File: config.mk
export PLATFORM = ihp-sg13g2
export DESIGN_NAME = date_from_day_count_flat
export DESIGN_NICKNAME = d
export VERILOG_FILES = /design/src/rtl/date_from_day_count_pkg.sv /design/src/rtl/date_from_day_count_if.sv /design/src/rtl/date_from_day_count_month_length.sv /design/src/rtl/date_from_day_count.sv /design/src/flat_wrapper.sv
export SDC_FILE = /design/constraint.sdc
export NUM_CORES = 1
export LEC_CHECK = 0
export ABC_CLOCK_PERIOD_IN_PS = 2200
export BUFFER_PORTS_ARGS = -buffer_cell sg13g2_buf_2
export CORE_ASPECT_RATIO = 0.6
export CORE_MARGIN = 20
export CORE_UTILIZATION = 55
export DETAILED_ROUTE_END_ITERATION = 10
export HOLD_SLACK_MARGIN = 0.15
export PLACE_DENSITY = 0.79
export RECOVER_POWER = 25
export SLEW_MARGIN = 0
export SYNTH_ARGS = -nofsm -noshare
export SYNTH_HDL_FRONTEND = slang
export SYNTH_HIERARCHICAL = 1
export SYNTH_SLANG_ARGS = --single-unit
File: constraint.sdc
create_clock -name clk_i -period 2.2 [get_ports clk_i]
set_input_delay 0.22 -clock clk_i [delete_from_list [all_inputs] [get_ports clk_i]]
set_output_delay 0.22 -clock clk_i [all_outputs]
set_load 0.005 [all_outputs]
File: src/rtl/date_from_day_count_pkg.sv
// Shared types and constants for the day-count to calendar-date converter.
// Optional feature macro: DOW_OUTPUT_EN (adds the day-of-week output).
package date_from_day_count_pkg;

    localparam int unsigned DAY_W   = 7;
    localparam int unsigned MONTH_W = 7;
    localparam int unsigned YEAR_W  = 15;

    // Days in one full Gregorian 400-year cycle.
    localparam logic [31:0] DAYS_400Y    = 32'd146097;
    // Day count of 32767-12-31, the last representable date.
    localparam logic [31:0] MAX_DAY_COUNT = 32'd11967899;

    // Non-leap month lengths, January first.
    localparam logic [4:0] MONTH_LEN [12] = '{
        5'd31, 5'd28, 5'd31, 5'd30, 5'd31, 5'd30,
        5'd31, 5'd31, 5'd30, 5'd31, 5'd30, 5'd31
    };

    typedef enum logic [2:0] {
        StIdle,
        StCheck,
        StY400,
        StY1,
        StMon,
        StFinish
    } state_e;

endpackage

File: src/rtl/date_from_day_count_if.sv
// Request/result bundle for date_from_day_count.
// Optional feature macro: DOW_OUTPUT_EN (adds day_of_week).
interface date_from_day_count_if;
    import date_from_day_count_pkg::*;

    logic                 start;
    logic [31:0]          day_count;
    logic                 busy;
    logic                 done;
    logic                 error;
    logic [DAY_W-1:0]     days;
    logic [MONTH_W-1:0]   months;
    logic [YEAR_W-1:0]    years;
`ifdef DOW_OUTPUT_EN
    logic [2:0]           day_of_week;
`endif

    modport master (
        output start, day_count,
        input  busy, done, error, days, months, years
`ifdef DOW_OUTPUT_EN
        , input day_of_week
`endif
    );

    modport slave (
        input  start, day_count,
        output busy, done, error, days, months, years
`ifdef DOW_OUTPUT_EN
        , output day_of_week
`endif
    );

endinterface

File: src/rtl/date_from_day_count_month_length.sv
// Combinational month length lookup: (month 1..12, leap) -> 28..31.
module month_length
    import date_from_day_count_pkg::*;
(
    input  logic [3:0] month_i,
    input  logic       leap_i,
    output logic [4:0] len_o
);

    logic [3:0] idx;

    // February depends on leap; out-of-range months fall back to 31.
    always_comb begin
        idx   = month_i - 4'd1;
        len_o = 5'd31;
        if (month_i == 4'd2) begin
            len_o = leap_i ? 5'd29 : 5'd28;
        end else if (month_i >= 4'd1 && month_i <= 4'd12) begin
            len_o = MONTH_LEN[idx];
        end
    end

endmodule

File: src/rtl/date_from_day_count.sv
// Iterative converter from days-since-0001-01-01 to day/month/year.
// Peels off 400-year blocks, then single years, then months, one per cycle.
// Optional feature macro: DOW_OUTPUT_EN (registers day_of_week at finish).
module date_from_day_count
    import date_from_day_count_pkg::*;
(
    input  logic                 clk_i,
    input  logic                 rst_ni,
    date_from_day_count_if.slave bus
);

    state_e               state_q, state_d;
    logic [31:0]          rem_q, rem_d;
    logic [6:0]           blk_q, blk_d;
    logic [8:0]           yo_q, yo_d;
    logic [3:0]           mon_q, mon_d;
    logic                 leap_q, leap_d;
    logic                 busy_q, busy_d;
    logic                 done_q, done_d;
    logic                 err_q, err_d;
    logic [DAY_W-1:0]     days_q, days_d;
    logic [MONTH_W-1:0]   months_q, months_d;
    logic [YEAR_W-1:0]    years_q, years_d;
`ifdef DOW_OUTPUT_EN
    logic [31:0]          dc_q, dc_d;
    logic [2:0]           dow_q, dow_d;
`endif

    logic [9:0]           yp1;
    logic                 year_leap;
    logic [31:0]          year_len;
    logic [4:0]           mlen;

    month_length u_month_length (
        .month_i (mon_q),
        .leap_i  (leap_q),
        .len_o   (mlen)
    );

    // Leap rule within a 400-year block: every 4th year except offsets 100/200/300.
    always_comb begin
        yp1       = {1'b0, yo_q} + 10'd1;
        year_leap = (yp1[1:0] == 2'b00) && (yp1 != 10'd100) &&
                    (yp1 != 10'd200) && (yp1 != 10'd300);
        year_len  = year_leap ? 32'd366 : 32'd365;
    end

    // Next-state logic; every subtraction is gated by its compare.
    always_comb begin
        state_d  = state_q;
        rem_d    = rem_q;
        blk_d    = blk_q;
        yo_d     = yo_q;
        mon_d    = mon_q;
        leap_d   = leap_q;
        busy_d   = busy_q;
        done_d   = 1'b0;
        err_d    = err_q;
        days_d   = days_q;
        months_d = months_q;
        years_d  = years_q;
`ifdef DOW_OUTPUT_EN
        dc_d     = dc_q;
        dow_d    = dow_q;
`endif
        unique case (state_q)
            StIdle: begin
                if (bus.start) begin
                    rem_d   = bus.day_count;
`ifdef DOW_OUTPUT_EN
                    dc_d    = bus.day_count;
`endif
                    err_d   = 1'b0;
                    busy_d  = 1'b1;
                    state_d = StCheck;
                end
            end
            StCheck: begin
                if (rem_q > MAX_DAY_COUNT) begin
                    err_d   = 1'b1;
                    state_d = StFinish;
                end else begin
                    blk_d   = '0;
                    yo_d    = '0;
                    state_d = StY400;
                end
            end
            StY400: begin
                if (rem_q >= DAYS_400Y) begin
                    rem_d = rem_q - DAYS_400Y;
                    blk_d = blk_q + 7'd1;
                end else begin
                    state_d = StY1;
                end
            end
            StY1: begin
                if (rem_q >= year_len) begin
                    rem_d = rem_q - year_len;
                    yo_d  = yo_q + 9'd1;
                end else begin
                    leap_d  = year_leap;
                    mon_d   = 4'd1;
                    state_d = StMon;
                end
            end
            StMon: begin
                if (rem_q >= {27'd0, mlen}) begin
                    rem_d = rem_q - {27'd0, mlen};
                    mon_d = mon_q + 4'd1;
                end else begin
                    state_d = StFinish;
                end
            end
            StFinish: begin
                done_d  = 1'b1;
                busy_d  = 1'b0;
                state_d = StIdle;
                // On error the previous date is deliberately kept.
                if (!err_q) begin
                    days_d   = rem_q[DAY_W-1:0] + DAY_W'(1);
                    months_d = MONTH_W'(mon_q);
                    years_d  = YEAR_W'(blk_q) * YEAR_W'(400) + YEAR_W'(yo_q) + YEAR_W'(1);
`ifdef DOW_OUTPUT_EN
                    dow_d    = 3'(({1'b0, dc_q} + 33'd1) % 33'd7);
`endif
                end
            end
            default: state_d = StIdle;
        endcase
    end

    // State and output registers.
    always_ff @(posedge clk_i or negedge rst_ni) begin
        if (!rst_ni) begin
            state_q  <= StIdle;
            rem_q    <= '0;
            blk_q    <= '0;
            yo_q     <= '0;
            mon_q    <= '0;
            leap_q   <= 1'b0;
            busy_q   <= 1'b0;
            done_q   <= 1'b0;
            err_q    <= 1'b0;
            days_q   <= '0;
            months_q <= '0;
            years_q  <= '0;
`ifdef DOW_OUTPUT_EN
            dc_q     <= '0;
            dow_q    <= '0;
`endif
        end else begin
            state_q  <= state_d;
            rem_q    <= rem_d;
            blk_q    <= blk_d;
            yo_q     <= yo_d;
            mon_q    <= mon_d;
            leap_q   <= leap_d;
            busy_q   <= busy_d;
            done_q   <= done_d;
            err_q    <= err_d;
            days_q   <= days_d;
            months_q <= months_d;
            years_q  <= years_d;
`ifdef DOW_OUTPUT_EN
            dc_q     <= dc_d;
            dow_q    <= dow_d;
`endif
        end
    end

    assign bus.busy   = busy_q;
    assign bus.done   = done_q;
    assign bus.error  = err_q;
    assign bus.days   = days_q;
    assign bus.months = months_q;
    assign bus.years  = years_q;
`ifdef DOW_OUTPUT_EN
    assign bus.day_of_week = dow_q;
`endif

endmodule

File: src/flat_wrapper.sv
// flat-port wrapper written by rule: the top's interface ports become plain ports
module date_from_day_count_flat import date_from_day_count_pkg::*;
  (clk_i, rst_ni, bus_start, bus_day_count, bus_busy, bus_done, bus_error, bus_days, bus_months, bus_years);
  date_from_day_count_if bus_i ();
  input  logic clk_i;
  input  logic rst_ni;
  input wire logic [$bits(bus_i.start)-1:0] bus_start;
  input wire logic [$bits(bus_i.day_count)-1:0] bus_day_count;
  output wire logic [$bits(bus_i.busy)-1:0] bus_busy;
  output wire logic [$bits(bus_i.done)-1:0] bus_done;
  output wire logic [$bits(bus_i.error)-1:0] bus_error;
  output wire logic [$bits(bus_i.days)-1:0] bus_days;
  output wire logic [$bits(bus_i.months)-1:0] bus_months;
  output wire logic [$bits(bus_i.years)-1:0] bus_years;
  assign bus_i.start = bus_start;
  assign bus_i.day_count = bus_day_count;
  assign bus_busy = bus_i.busy;
  assign bus_done = bus_i.done;
  assign bus_error = bus_i.error;
  assign bus_days = bus_i.days;
  assign bus_months = bus_i.months;
  assign bus_years = bus_i.years;
  date_from_day_count u_core (.clk_i(clk_i), .rst_ni(rst_ni), .bus(bus_i));
endmodule
; ---- Word level (Yosys, flattened, before mapping)
; Memory sizes are Yosys's and may differ from the RTL's.
; Cells that the tools add are included.
[totals]
word_cells = 106
rom_bits = 80
register_bits = 85
n_memories = 1
[mem_list]
columns = memory, depth, word_bits, read_ports, rd_ports_with_merged_regs, wr, line
row1 = (no name shown), 16, 5, 1, 0, 0, date_from_day_count_month_length.sv:19  ; len_o = MONTH_LEN[idx];
[classes]
n_mul = 1
n_addsub = 11
bitwise = 3
magnitude_cmp = 7
n_eq_ne = 18
n_mux = 32
reduce_logical = 21
[ops]
columns = operator, n
row1 = $mux 32, 4
row2 = $pmux 32 s4, 1
row3 = $ge 32x18->1 const B, 1
row4 = $ge 32x32->1, 1
row5 = $ge 32x5->1, 1
row6 = $gt 32x24->1 const B, 1
row7 = $sub 32x18->32 const B, 1
row8 = $sub 32x32->32, 1
row9 = $sub 32x5->32, 1
row10 = $mux 5, 4
row11 = $mux 9, 2
row12 = $pmux 9 s2, 1
row13 = $add 15x1->15 const B, 1
row14 = $add 15x9->15, 1
row15 = $mux 3, 5
row16 = $pmux 3 s5, 1
row17 = $add 7x1->7 const B, 2
row18 = $mux 7, 2
row19 = $pmux 7 s2, 1
row20 = $reduce_and 3->1, 4
row21 = $mul 7x5->11 const B, 1
row22 = $add 9x1->10 const B, 1
row23 = $ne 10x7->1 const B, 1
row24 = $ne 10x8->1 const B, 1
row25 = other kinds (28), 53

; ---- Logic depth before layout (Yosys ltp)
; Gate-level depths: netlist of the first run.
[logic_depth]
ltp_word = 10
depth_mapped = 14
mapped_depth_nobuf = 11

; ---- Modules after synthesis
; The synthesis of the first run kept the hierarchy.
[by_module_without_submodules]
columns = module, seq_area_each_um2, instances, cells_each, area_per_inst_um2
row1 = date_from_day_count, 4164.0, 1, 1053, 13795.8
row2 = month_length, 0.0, 1, 10, 88.9

; ---- Worst setup path before layout of the first run
; OpenSTA, ideal clock, no wires.
[synth_path]
kind = reg-to-reg
startpoint = register u_core.mon_q[1]
endpoint = register u_core.rem_q[25]
stages_incl_launch_ff = 13
setup_time_ps = 132
path_slack_ps = 424
path_buffers = 2
arrival_ps = 1644
required_time_ps = 2068
path_cell_list = dfrbpq_1 > a21o_1 > a22oi_1 > nor2b_1 > a21o_1 > a221oi_1 > buf_1 > or3_1 > buf_2 > nor2_1 > o21ai_1 > nor4_1 > a221oi_1
[synth_between]
elab_chain_cells = 10
word_cells_on_any_way = 17
[synth_lines]
columns = item, line
row1 = start: declaration, date_from_day_count.sv:16  ; logic [3:0] mon_q, mon_d;
row2 = start signal: assignment, date_from_day_count.sv:156  ; mon_q <= mon_d;
row3 = $sub 4x1->4, date_from_day_count_month_length.sv:14  ; idx = month_i - 4'd1;
row4 = $not 4->5 (implied by the code), date_from_day_count_month_length.sv:19
row5 = $mem_v2 16x5, n/a
row6 = $mux 5 (implied by the code) (2 in series), date_from_day_count_month_length.sv:19
row7 = $mux 5, date_from_day_count_month_length.sv:18  ; end else if (month_i >= 4'd1 && month_i <= 4'd12) begin
row8 = $mux 5 *, date_from_day_count_month_length.sv:16  ; if (month_i == 4'd2) begin
row9 = named net u_core.mlen[0], date_from_day_count.sv:32  ; logic [4:0] mlen;
row10 = $sub 32x5->32 or $ge 32x5->1 (tied branches), "date_from_day_count.sv:108, date_from_day_count.sv:107"
row11 = $mux 32 or $ne 2x1->1 (tied branches), n/a
row12 = $pmux 32 s4 or $reduce_and 5->1 (tied branches), n/a
row13 = end signal: assignment, date_from_day_count.sv:153  ; rem_q <= rem_d;
row14 = end: declaration, date_from_day_count.sv:13  ; logic [31:0] rem_q, rem_d;
; The timed path passes the listed nets; every way through them passes the cells marked *. The select of a mux whose other input is x is not followed.
; A chain may end at the register's enable or synchronous reset.

; ---- Final worst setup path of the first run
[layout_path]
startpoint = register u_core.mon_q[2]
endpoint = register u_core.rem_q[1]
; Same word-level chain as after synthesis.

==> results of run 1 <==
==> cell usage in the layout (no fill, tap or decap), types with 8 or more instances in the layout <==
cell type	count
or2_1	11
and3_1	8
and2_1	33
mux2_1	11
a221oi_1	43
a21oi_1	70
nor2b_1	20
a21o_1	27
inv_1	44
xnor2_1	50
a22oi_1	25
xor2_1	20
nor2_1	82
buf_2	66
nand2b_1	21
dfrbpq_1	85
or3_1	12
buf_16	16
or4_1	8
nor4_1	17
nand3b_1	10
nor3_1	37
buf_1	131
o21ai_1	146
nand4_1	10
nand3_1	33
nand2_1	101
==> report_power, final <==
part           internal [mW]  switching (mW)
registers               2.02               0
logic                 0.0287          0.0427
clock network           1.10           0.539
==> area by class of cell <==
cell class | count | area share [%]
Tie cell | 6 | 0.2881
Sequential cell | 85 | 27.55
Inverter | 34 | 1.236
Clock inverter | 11 | 0.3961
Clock buffer | 17 | 4.957
Multi-Input combinational cell | 817 | 54.80
Timing Repair Buffer | 202 | 10.78
==> worst paths after layout <==
check	start	to	slack [ns]	cells after the start
max	u_core/mon_q[2]	u_core/rem_q[1]	0.14	13
max in group asynchronous	rst_ni	u_core/rem_q[3]	1.20	4
max reg2reg	u_core/mon_q[2]	u_core/rem_q[1]	0.14	13
min in group asynchronous	rst_ni	u_core/yo_q[4]	0.27	1
min reg2reg	u_core/bus.years[12]	u_core/bus.years[12]	0.28	2
min	bus_day_count[7]	u_core/rem_q[7]	0.18	3
==> stage by stage <==
stage                     hold WS (ns)  total power, mW  area (um^2)  util, %
after floorplan                 0.2699            2.055        13910        -
after global placement          0.2731            2.103        14210    59.18
after detailed placement        0.2768            2.104        14210    59.18
after CTS                       0.1513            3.743        15070    62.76
after global routing            0.1618            3.815        15120    62.94
final                           0.1825            3.735        15120    62.94
==> metal layers <==
metal	GRT usage (%)	part of all wire, %	vias to the layer above
Metal5	0.4863	2.4	-
Metal2	23.19	41	3810
Metal4	0.2582	4.8	71
Metal1	-	-	3990
Metal3	21.78	52	406
==> sequential cells by signal, indices dropped and copies added (netlist names) <==
name               count
u_core/blk_q           7
u_core/bus.busy        1
u_core/bus.days        7
u_core/bus.done        1
u_core/bus.error       1
u_core/bus.months      4
u_core/bus.years      15
u_core/leap_q          1
u_core/mon_q           4
u_core/rem_q          32
u_core/state_q         3
u_core/yo_q            9
==> cell families (layout without fill, tap and decap cells) <==
| group | Yosys count | in the layout |
|---|---|---|
| AND/OR/NAND/NOR | 424 | 424 |
| flip-flops | 85 | 85 |
| multiplexers | 11 | 11 |
| XOR/XNOR | 70 | 70 |
| buffers and inverters | 159 | 264 |
| other | 2 | 6 |
| AO/OA/AOI/OAI | 312 | 312 |
==> Yosys cell counts <==
cell type  number
o21ai_1       146
nand2_1       101
dfrbpq_1       85
nor2_1         82
buf_1          71
a21oi_1        70
xnor2_1        50
a221oi_1       43
nor3_1         37
buf_2          35
and2_1         33
inv_1          33
nand3_1        33
a21o_1         27
a22oi_1        25
nand2b_1       21
nor2b_1        21
xor2_1         20
nor4_1         18
or3_1          12
mux2_1         11
or2_1          11
nand3b_1       10
nand4_1        10
buf_8           9
and3_1          8
buf_4           8
or4_1           8
and4_1          7
nor3_2          4
nor4_2          3
buf_16          2
nand2b_2        2
nor2_2          2
a21oi_2         1
inv_2           1
nand2_2         1
tiehi           1
tielo           1
==> critical path, delay by kind of cell (launching register included) <==
family / cells / cell delay (ns)
AOI/OAI and AO/OA: 7 / 0.75
buffers and inverters: 3 / 0.50
DFF: 1 / 0.23
and+or+nand+nor: 3 / 0.43
==> repair_timing <==
action                                 CTS  global route
gates resized for setup                  0             2
hold buffers                             3             1
setup endpoints to repair                0            37
endpoints found under the hold margin    3             1
setup buffers                            0             2
==> impl_results.md, run 1 <==
* Outcome: complete, but fails checks
* Violated checks: fanout limit
* Routed wire length per instance at 29.39 um
* Largest net degree at the start of global routing at 17
* Fin. Hold Viols at 0
* Site Rows at 31
* Mux contribution to synthesized area at 1.437%
* Period minus WS final at 2.064 ns
* DRT iter0 DRCs at 740
* Total CTS buffers at 17
* CTS clk-pin slew, worst paths at 0.03 ns
* Top post-synthesis cells by area: dfrbpq_1 30%, o21ai_1 9.5%, nand2_1 5.3%
* Cell area power density at 247.1 mW/mm^2
* Register bit count reported by yosys at 85
* Setup TNS at 0 ns
* Drt total wl at 34450 um
* Metal4 WL at 1658 um
* CP peak stage delay at 0.23 ns
* First-pass GRT wire length at 54120 um
* HP Class: in -> reg
* Wire length on Metal3 at 17860 um
* Type of the worst setup path: reg -> reg
* DR vias at 8277
* Final Max Slew Viols at 0
* Routability cong. at 0.5383
* Vias in the first global route at 8428
* Compound-Gate Fraction of Synth Area at 23.14%
* Initial antenna violation count at 0
* Final antenna-violating net count at 0
* Nets@finish at 1198
* Syn avg cell area at 13.06 um^2
* H-tree lvl count at 4
* N_taps at 0
* CP max FO at 8
* Max Clock Skew at 0.005390 ns
* Largest area contributor in the netlist: dfrbpq_1
* Final WS setup at 0.1360 ns
* Post-Place Worst Slack at 0.04005 ns
* Drt first pass iters at 5
* Die footprint at 0.03997 mm^2
* Critical Path End Type: register
* Fmax at 484.5 MHz
* Initial Util at 57.82%
* Port Buffers at 63
* Arr. time, crit path at 2.23 ns
* Sequential fraction of the synthesis area at 29.99%
* Setup crit start kind: register
* GRT Resource Usage Total at 11.43%
* Slowest stage cell on the critical path: dfrbpq_1
* Xor/xnor share of the synthesized area at 7.318%
* Final Non-Filler Cells at 1172
* Post-synthesis simple-gate area fraction at 27.65%
* WL Metal2 at 14120 um
* Layout cell share with drive strength beyond 1 at 8.532%
* Post-DP HPWL at 27090 um
* Slew @ Worst Pin at 0.3963 ns
* Diode count at 0
* Yosys warning count at 5
* Post-Syn Area at 0.01389 mm^2
* CTS tree: done
* Area of the multi-input gates at 0.008283 mm^2
* CP cell instances: a21o_1 > a22oi_1 > nor2b_2 > a21o_1 > a221oi_1 > buf_2 > nor4_2 > a21oi_2 > nand3_1 > buf_1 > buf_1 > o21ai_1 > o21ai_1
* Fin crit share at 93.82%
* Gr ovfl total at 0
* Die width at 245.1 um
* Largest family of logic cells by synthesized area: simple AND/OR/NAND/NOR gates
* CTS Root Cell: buf_8
* Setup violations, final at 0
* Die height at 163.1 um
* Fillers at 1323
* Max-Cap Viols at 0
* Via density at 7.062
* Layout area overhead at 8.860%
* # clock sinks at 85
* WP data required at 2.36 ns
* Leak at 629.3 nW
* Clk buf depth at 2
* Cell count after synthesis at 1063
* Placeable Area at 0.02402 mm^2
* Sequential Area at 0.004164 mm^2
* Skew-Pair Late Insertion Delay at 0.30 ns
* DP Cell Count at 1138
* RSZ-0062 raised after global routing: no
* Max-slew headroom at 84.19%
* VDD IR max at 4.274 mV
* Top cell type's share of synthesized area at 29.99%
* Number of remaining DRC errors at 0
* Synth unique cells at 39
* IO Pins at 67
* Pins over their fanout limit at 1
No activity file was read; power rests on OpenSTA's default activity.
==> inputs of run 2 (changes only) <==
--- a/config.mk
+++ b/config.mk
@@ -9,10 +9,10 @@
 export BUFFER_PORTS_ARGS = -buffer_cell sg13g2_buf_2
 export CORE_ASPECT_RATIO = 0.6
 export CORE_MARGIN = 20
-export CORE_UTILIZATION = 55
+export CORE_UTILIZATION = 32
 export DETAILED_ROUTE_END_ITERATION = 10
 export HOLD_SLACK_MARGIN = 0.15
-export PLACE_DENSITY = 0.79
+export PLACE_DENSITY = 0.52
 export RECOVER_POWER = 25
 export SLEW_MARGIN = 0
 export SYNTH_ARGS = -nofsm -noshare
==> run 2 against run 1 <==
- the flow still finishes with violations (fanout limit)
- flip-flop and latch count unchanged
- final area increased by 0.92%
- clock power about the same
- via count decreased by 4.9%
- critical endpoint is now u_core/rem_q[30]
- largest power group unchanged
==> impl_results.md, run 2 (same netlist as run 1, synthesis figures left out) <==
* Outcome: complete, but fails checks
* Violated checks: fanout limit
* CP Launch Point: u_core/yo_q[1]
* Clock share of power at 44.3%
* Worst R2R Start: u_core/yo_q[1]
* Fmax at 492.5 MHz
* Worst R2R Path Depth at 11
* First-pass GRT wire length at 55760 um
* Type of the worst setup path: reg -> reg
* # clock sinks at 85
* Sequential Area at 0.004164 mm^2
* Routability cong. at 0.5121
* Hold_ws at 0.1714 ns
* Post-DP HPWL at 29820 um
* H-tree lvl count at 4
* Drt first pass iters at 5
* CTS clk-pin slew, worst paths at 0.03 ns
* WP data required at 2.37 ns
* Skew-Pair Late Insertion Delay at 0.30 ns
* Die width at 308.9 um
* Dpl cell area at 0.01435 mm^2
* IO Pins at 67
* Max FFs per register at 32
* Pins over their fanout limit at 1
* Biggest register: u_core/rem_q
* Site Rows at 41
* Slew @ Worst Pin at 0.5052 ns
* Total CTS buffers at 17
* Largest net degree at the start of global routing at 17
* Die footprint at 0.06220 mm^2
* Most frequent cells in the layout: 146 x o21ai_1, 134 x buf_1, 101 x nand2_1, 85 x dfrbpq_1, 82 x nor2_1
* Initial antenna violation count at 0
* Nets@finish at 1211
* Cell area power density at 246.7 mW/mm^2
* Diode count at 0
* Sw frac at 16.12%
* Final Max Slew Viols at 0
* Period minus WS final at 2.031 ns
* CP max FO at 8
* Commonest non-fill, non-tap cell in the layout: o21ai_1
* Cell-internal power at 3.155 mW
* Setup crit start kind: register
* Critical Path End Type: register
* DP Cell Count at 1151
* DR vias at 7871
* Fin. Hold Viols at 0
* Drt total wl at 36900 um
* Layout cell share with drive strength beyond 1 at 9.367%
* Initial Util at 33.39%
* Via density at 6.642
* DRT iter0 DRCs at 456
* Worst Setup EP: u_core/rem_q[30]
* Post-Place Worst Slack at 0.04763 ns
* CTS tree: done
* Die height at 201.4 um
* Final Non-Filler Cells at 1185
* HP Class: in -> reg
* Switch Pwr at 0.6065 mW
* RR Endpoint: u_core/rem_q[30]
* Final WS setup at 0.1694 ns
* CTS Root Cell: buf_8
* Placeable Area at 0.04158 mm^2
* Max-Cap Viols at 0
* Vias in the first global route at 8352
* Fin area at 0.01526 mm^2
* Fillers at 2785
* Port Buffers at 63
* Gr ovfl total at 0
* Max Clock Skew at 0.005898 ns
* Max-slew headroom at 79.85%
* N_taps at 0
* Final antenna-violating net count at 0
* Overall power at 3.763 mW
* Number of remaining DRC errors at 0
* Layout area overhead at 9.866%
* Clk buf depth at 2
* Arr. time, crit path at 2.20 ns
* GRT Resource Usage Total at 7.784%
* Routed wire length per instance at 31.14 um
* Setup violations, final at 0
* Area of the multi-input gates at 0.008283 mm^2
* Setup TNS at 0 ns
* Leak at 1705 nW
* Final Util at 36.69%
* Flop pwr share at 53.7%
* VDD IR max at 5.872 mV
* R2r setup slk at 0.17 ns
* Fin crit share at 92.30%
* Power share of the combinational group at 2.0%
[run 2: what timing repair did]
action                                  in CTS  in global routing
endpoints found under the setup margin       0                 29
resized for setup                            0                  4
setup buffers                                0                  3
hold endpoints to repair                     3                  0
hold buffers                                 3                  0
[run 2: area by class of cell]
class | count | area share (%)
repair buffers | 215 | 11.60
inverters | 34 | 1.225
clock inverters | 11 | 0.3925
tie cells | 6 | 0.2854
multi-input cells | 817 | 54.29
clock buffers | 17 | 4.912
flip-flops and latches | 85 | 27.30
[run 2: worst min path at each step]
stage	start	end	slack (ns)	depth (start not counted)
after floorplan	u_core/bus.years[14]	u_core/bus.years[14]	0.27	2
after global placement	u_core/bus.years[4]	u_core/bus.years[4]	0.27	2
after detailed placement	u_core/bus.years[12]	u_core/bus.years[12]	0.28	2
final	bus_day_count[25]	u_core/rem_q[25]	0.17	3
after global routing	bus_day_count[25]	u_core/rem_q[25]	0.17	3
after CTS	bus_start	u_core/bus.busy	0.15	3
[run 2: metal layers]
metal   global-route usage [%]  vias up  wire, um
Metal3                   16.34      143     20720
Metal4                       0       16       518
Metal2                   14.35     3704     15430
Metal5                 0.08302        -       225
Metal1                       -     4008         -
[run 2: worst max-delay path, stage by stage (launching register included)]
cell      delay, ns
dfrbpq_1       0.24
and4_1         0.26
nand2b_2       0.09
a221oi_1       0.16
buf_1          0.15
or4_1          0.17
nand4_1        0.20
nand3_1        0.13
buf_1          0.19
buf_4          0.17
o21ai_1        0.08
o21ai_1        0.05
[run 2: power groups by stage]
stage	logic [mW]	clock network (mW)	registers, mW
6_report	0.0759	1.67	2.02
3_5_place_dp	0.0699	0	2.04
3_3_place_gp	0.0699	0	2.04
2_1_floorplan	0.0144	0	2.04
4_1_cts	0.0733	1.69	2.02
5_1_grt	0.0829	1.75	2.02
==> inputs of run 3 (changes only) <==
--- a/config.mk
+++ b/config.mk
@@ -7,7 +7,6 @@
 export LEC_CHECK = 0
 export ABC_CLOCK_PERIOD_IN_PS = 2200
 export BUFFER_PORTS_ARGS = -buffer_cell sg13g2_buf_2
-export CORE_ASPECT_RATIO = 0.6
 export CORE_MARGIN = 20
 export CORE_UTILIZATION = 32
 export DETAILED_ROUTE_END_ITERATION = 10
==> run 3 against run 2 <==
- the flow still finishes with violations (fanout limit)
- global-route usage is 0.52 points lower
- clock skew grew 0.0086 ns
- worst setup slack lost 0.0098 ns
- utilization shrank 0.74 points
- register-to-register slack about the same
- maximum frequency is 0.48% lower
- sequential share of layout area is essentially flat
- total power fell by 0.63%
- first-iteration DRC count down 0.44%
- count of clock-buffer cells in the layout did not move
- clock power about the same
- critical path type unchanged
==> impl_results.md, run 3 (same netlist as run 1, synthesis figures left out) <==
* Critical Path End Type: register
* Number of remaining DRC errors at 0
* Total CTS buffers at 17
* Max-slew headroom at 84.98%
* Cell area power density at 245.2 mW/mm^2
* Final WS setup at 0.1597 ns
* Drt total wl at 34030 um
* Layout cell share with drive strength beyond 1 at 9.206%
* Final Max Slew Viols at 0
* Largest net degree at the start of global routing at 17
* Outcome: complete, but fails checks
* CTS clk-pin slew, worst paths at 0.03 ns
* HP Class: in -> reg
* Top layer in use: Metal5
* Max FFs per register at 32
* RSZ-0062 raised after global routing: yes
* Skew-Pair Late Insertion Delay at 0.31 ns
* DRT iter0 DRCs at 454
* Type of the worst setup path: reg -> reg
* Fillers at 2846
* Clk buf depth at 2
* Via density at 6.630
* DR vias at 7850
* N_taps at 0
* Leak at 1755 nW
* Initial Util at 32.73%
* Pins over their fanout limit at 1
* Gr ovfl total at 0
* Placeable Area at 0.04242 mm^2
* Port Buffers at 63
* Arr. time, crit path at 2.21 ns
* Violated checks: fanout limit
* Setup violations, final at 0
* Final antenna-violating net count at 0
* Routed wire length per instance at 28.74 um
* WL Metal2 at 16860 um
* Nets@finish at 1210
* CTS Root Cell: buf_8
* Biggest register: u_core/rem_q
* Most frequent cells in the layout: 146 x o21ai_1, 137 x buf_1, 101 x nand2_1, 84 x dfrbpq_1, 82 x nor2_1
* IO Pins at 67
* # clock sinks at 85
* H-tree lvl count at 4
* Post-DP HPWL at 27050 um
* Commonest non-fill, non-tap cell in the layout: o21ai_1
* CTS tree: done
* First-pass GRT wire length at 52550 um
* Wire length on Metal3 at 16060 um
* GRT Resource Usage Total at 7.269%
* Max-Cap Viols at 0
* Initial antenna violation count at 0
* Fmax at 490.1 MHz
* Drt first pass iters at 5
* Final Util at 35.95%
* Setup crit start kind: register
* Fin crit share at 92.74%
* VDD IR max at 5.218 mV
* Vias in the first global route at 7942
* Period minus WS final at 2.040 ns
* Routability cong. at 0.5000
* Die width at 248.3 um
* CP max FO at 8
* Diode count at 0
* Slew @ Worst Pin at 0.3765 ns
* Fin. Hold Viols at 0
* Die footprint at 0.06166 mm^2
* Layout area overhead at 9.826%
* Post-Place Worst Slack at 0.1202 ns
* Site Rows at 54
* Die height at 248.3 um
* Max Clock Skew at 0.01447 ns
* Metal4 WL at 1069 um
* WP data required at 2.37 ns
## run 3: cell count changes in the layout (fill, tap and decap cells not counted)
cell / delta
buf_1: +3
buf_2: -4
nor3_1: -1
dfrbpq_2: +1
nor3_2: +1
dfrbpq_1: -1
## run 3: final cells by class
type / instances / area [um^2] / share of cell area (%)
multi-input cells: 817 / 8290 / 54.36
flip-flops and latches: 85 / 4166 / 27.32
repair buffers: 214 / 1755 / 11.51
clock buffers: 17 / 749.3 / 4.914
inverters: 34 / 186.9 / 1.225
clock inverters: 11 / 59.88 / 0.3926
tie cells: 6 / 43.55 / 0.2855
## run 3: final timing paths
path / start / to / slack [ns] / depth (start not counted)
min in group asynchronous: rst_ni / u_core/mon_q[3] / 0.28 / 1
min: bus_day_count[25] / u_core/rem_q[25] / 0.17 / 3
max: u_core/mon_q[2] / u_core/rem_q[25] / 0.16 / 13
max reg2reg: u_core/mon_q[2] / u_core/rem_q[25] / 0.16 / 13
min reg2reg: u_core/bus.years[6] / u_core/bus.years[6] / 0.28 / 2
max in group asynchronous: rst_ni / u_core/bus.years[0] / 1.26 / 4
## run 3: stage by stage
stage               total power [mW]  cell area [um^2]  hold WS [ns]  instances    TNS (ns)
finish                         3.739             15250        0.1684       1184           0
global route                   3.839             15250        0.1719       1184  -0.0006719
CTS                            3.771             15200        0.1606       1180           0
detailed placement             2.106             14340        0.2753       1149           0
global placement               2.106             14340        0.2725       1149           0
floorplan                      2.055             13910        0.2699       1067           0
## run 3: metal layers
layer,GRT usage (%),vias up
Metal1,-,4010
Metal2,17.16,3651
Metal3,12.31,182
Metal4,0.09208,7
Metal5,0,-
## run 3: where the power goes
| group | internal [mW] | switching [mW] |
|---|---|---|
| registers | 2.02 | 0 |
| clock network | 1.10 | 0.542 |
| logic | 0.0285 | 0.0427 |
## run 3: critical path, stage by stage, from the launching register on
cell and delay, ns:
dfrbpq_1 0.22, a21o_1 0.12, a22oi_1 0.15, nor2b_2 0.19, a21o_1 0.15, a221oi_1 0.14
buf_1 0.11, buf_1 0.08, or3_1 0.19, nor2_1 0.07, buf_2 0.16, o21ai_1 0.08
nor4_1 0.16, a221oi_1 0.10
## run 3: repair_timing
action	CTS	global route
hold endpoints to repair	3	0
hold buffers	3	0
setup buffers	0	4
gates resized for setup	0	6
endpoints found under the setup margin	0	20
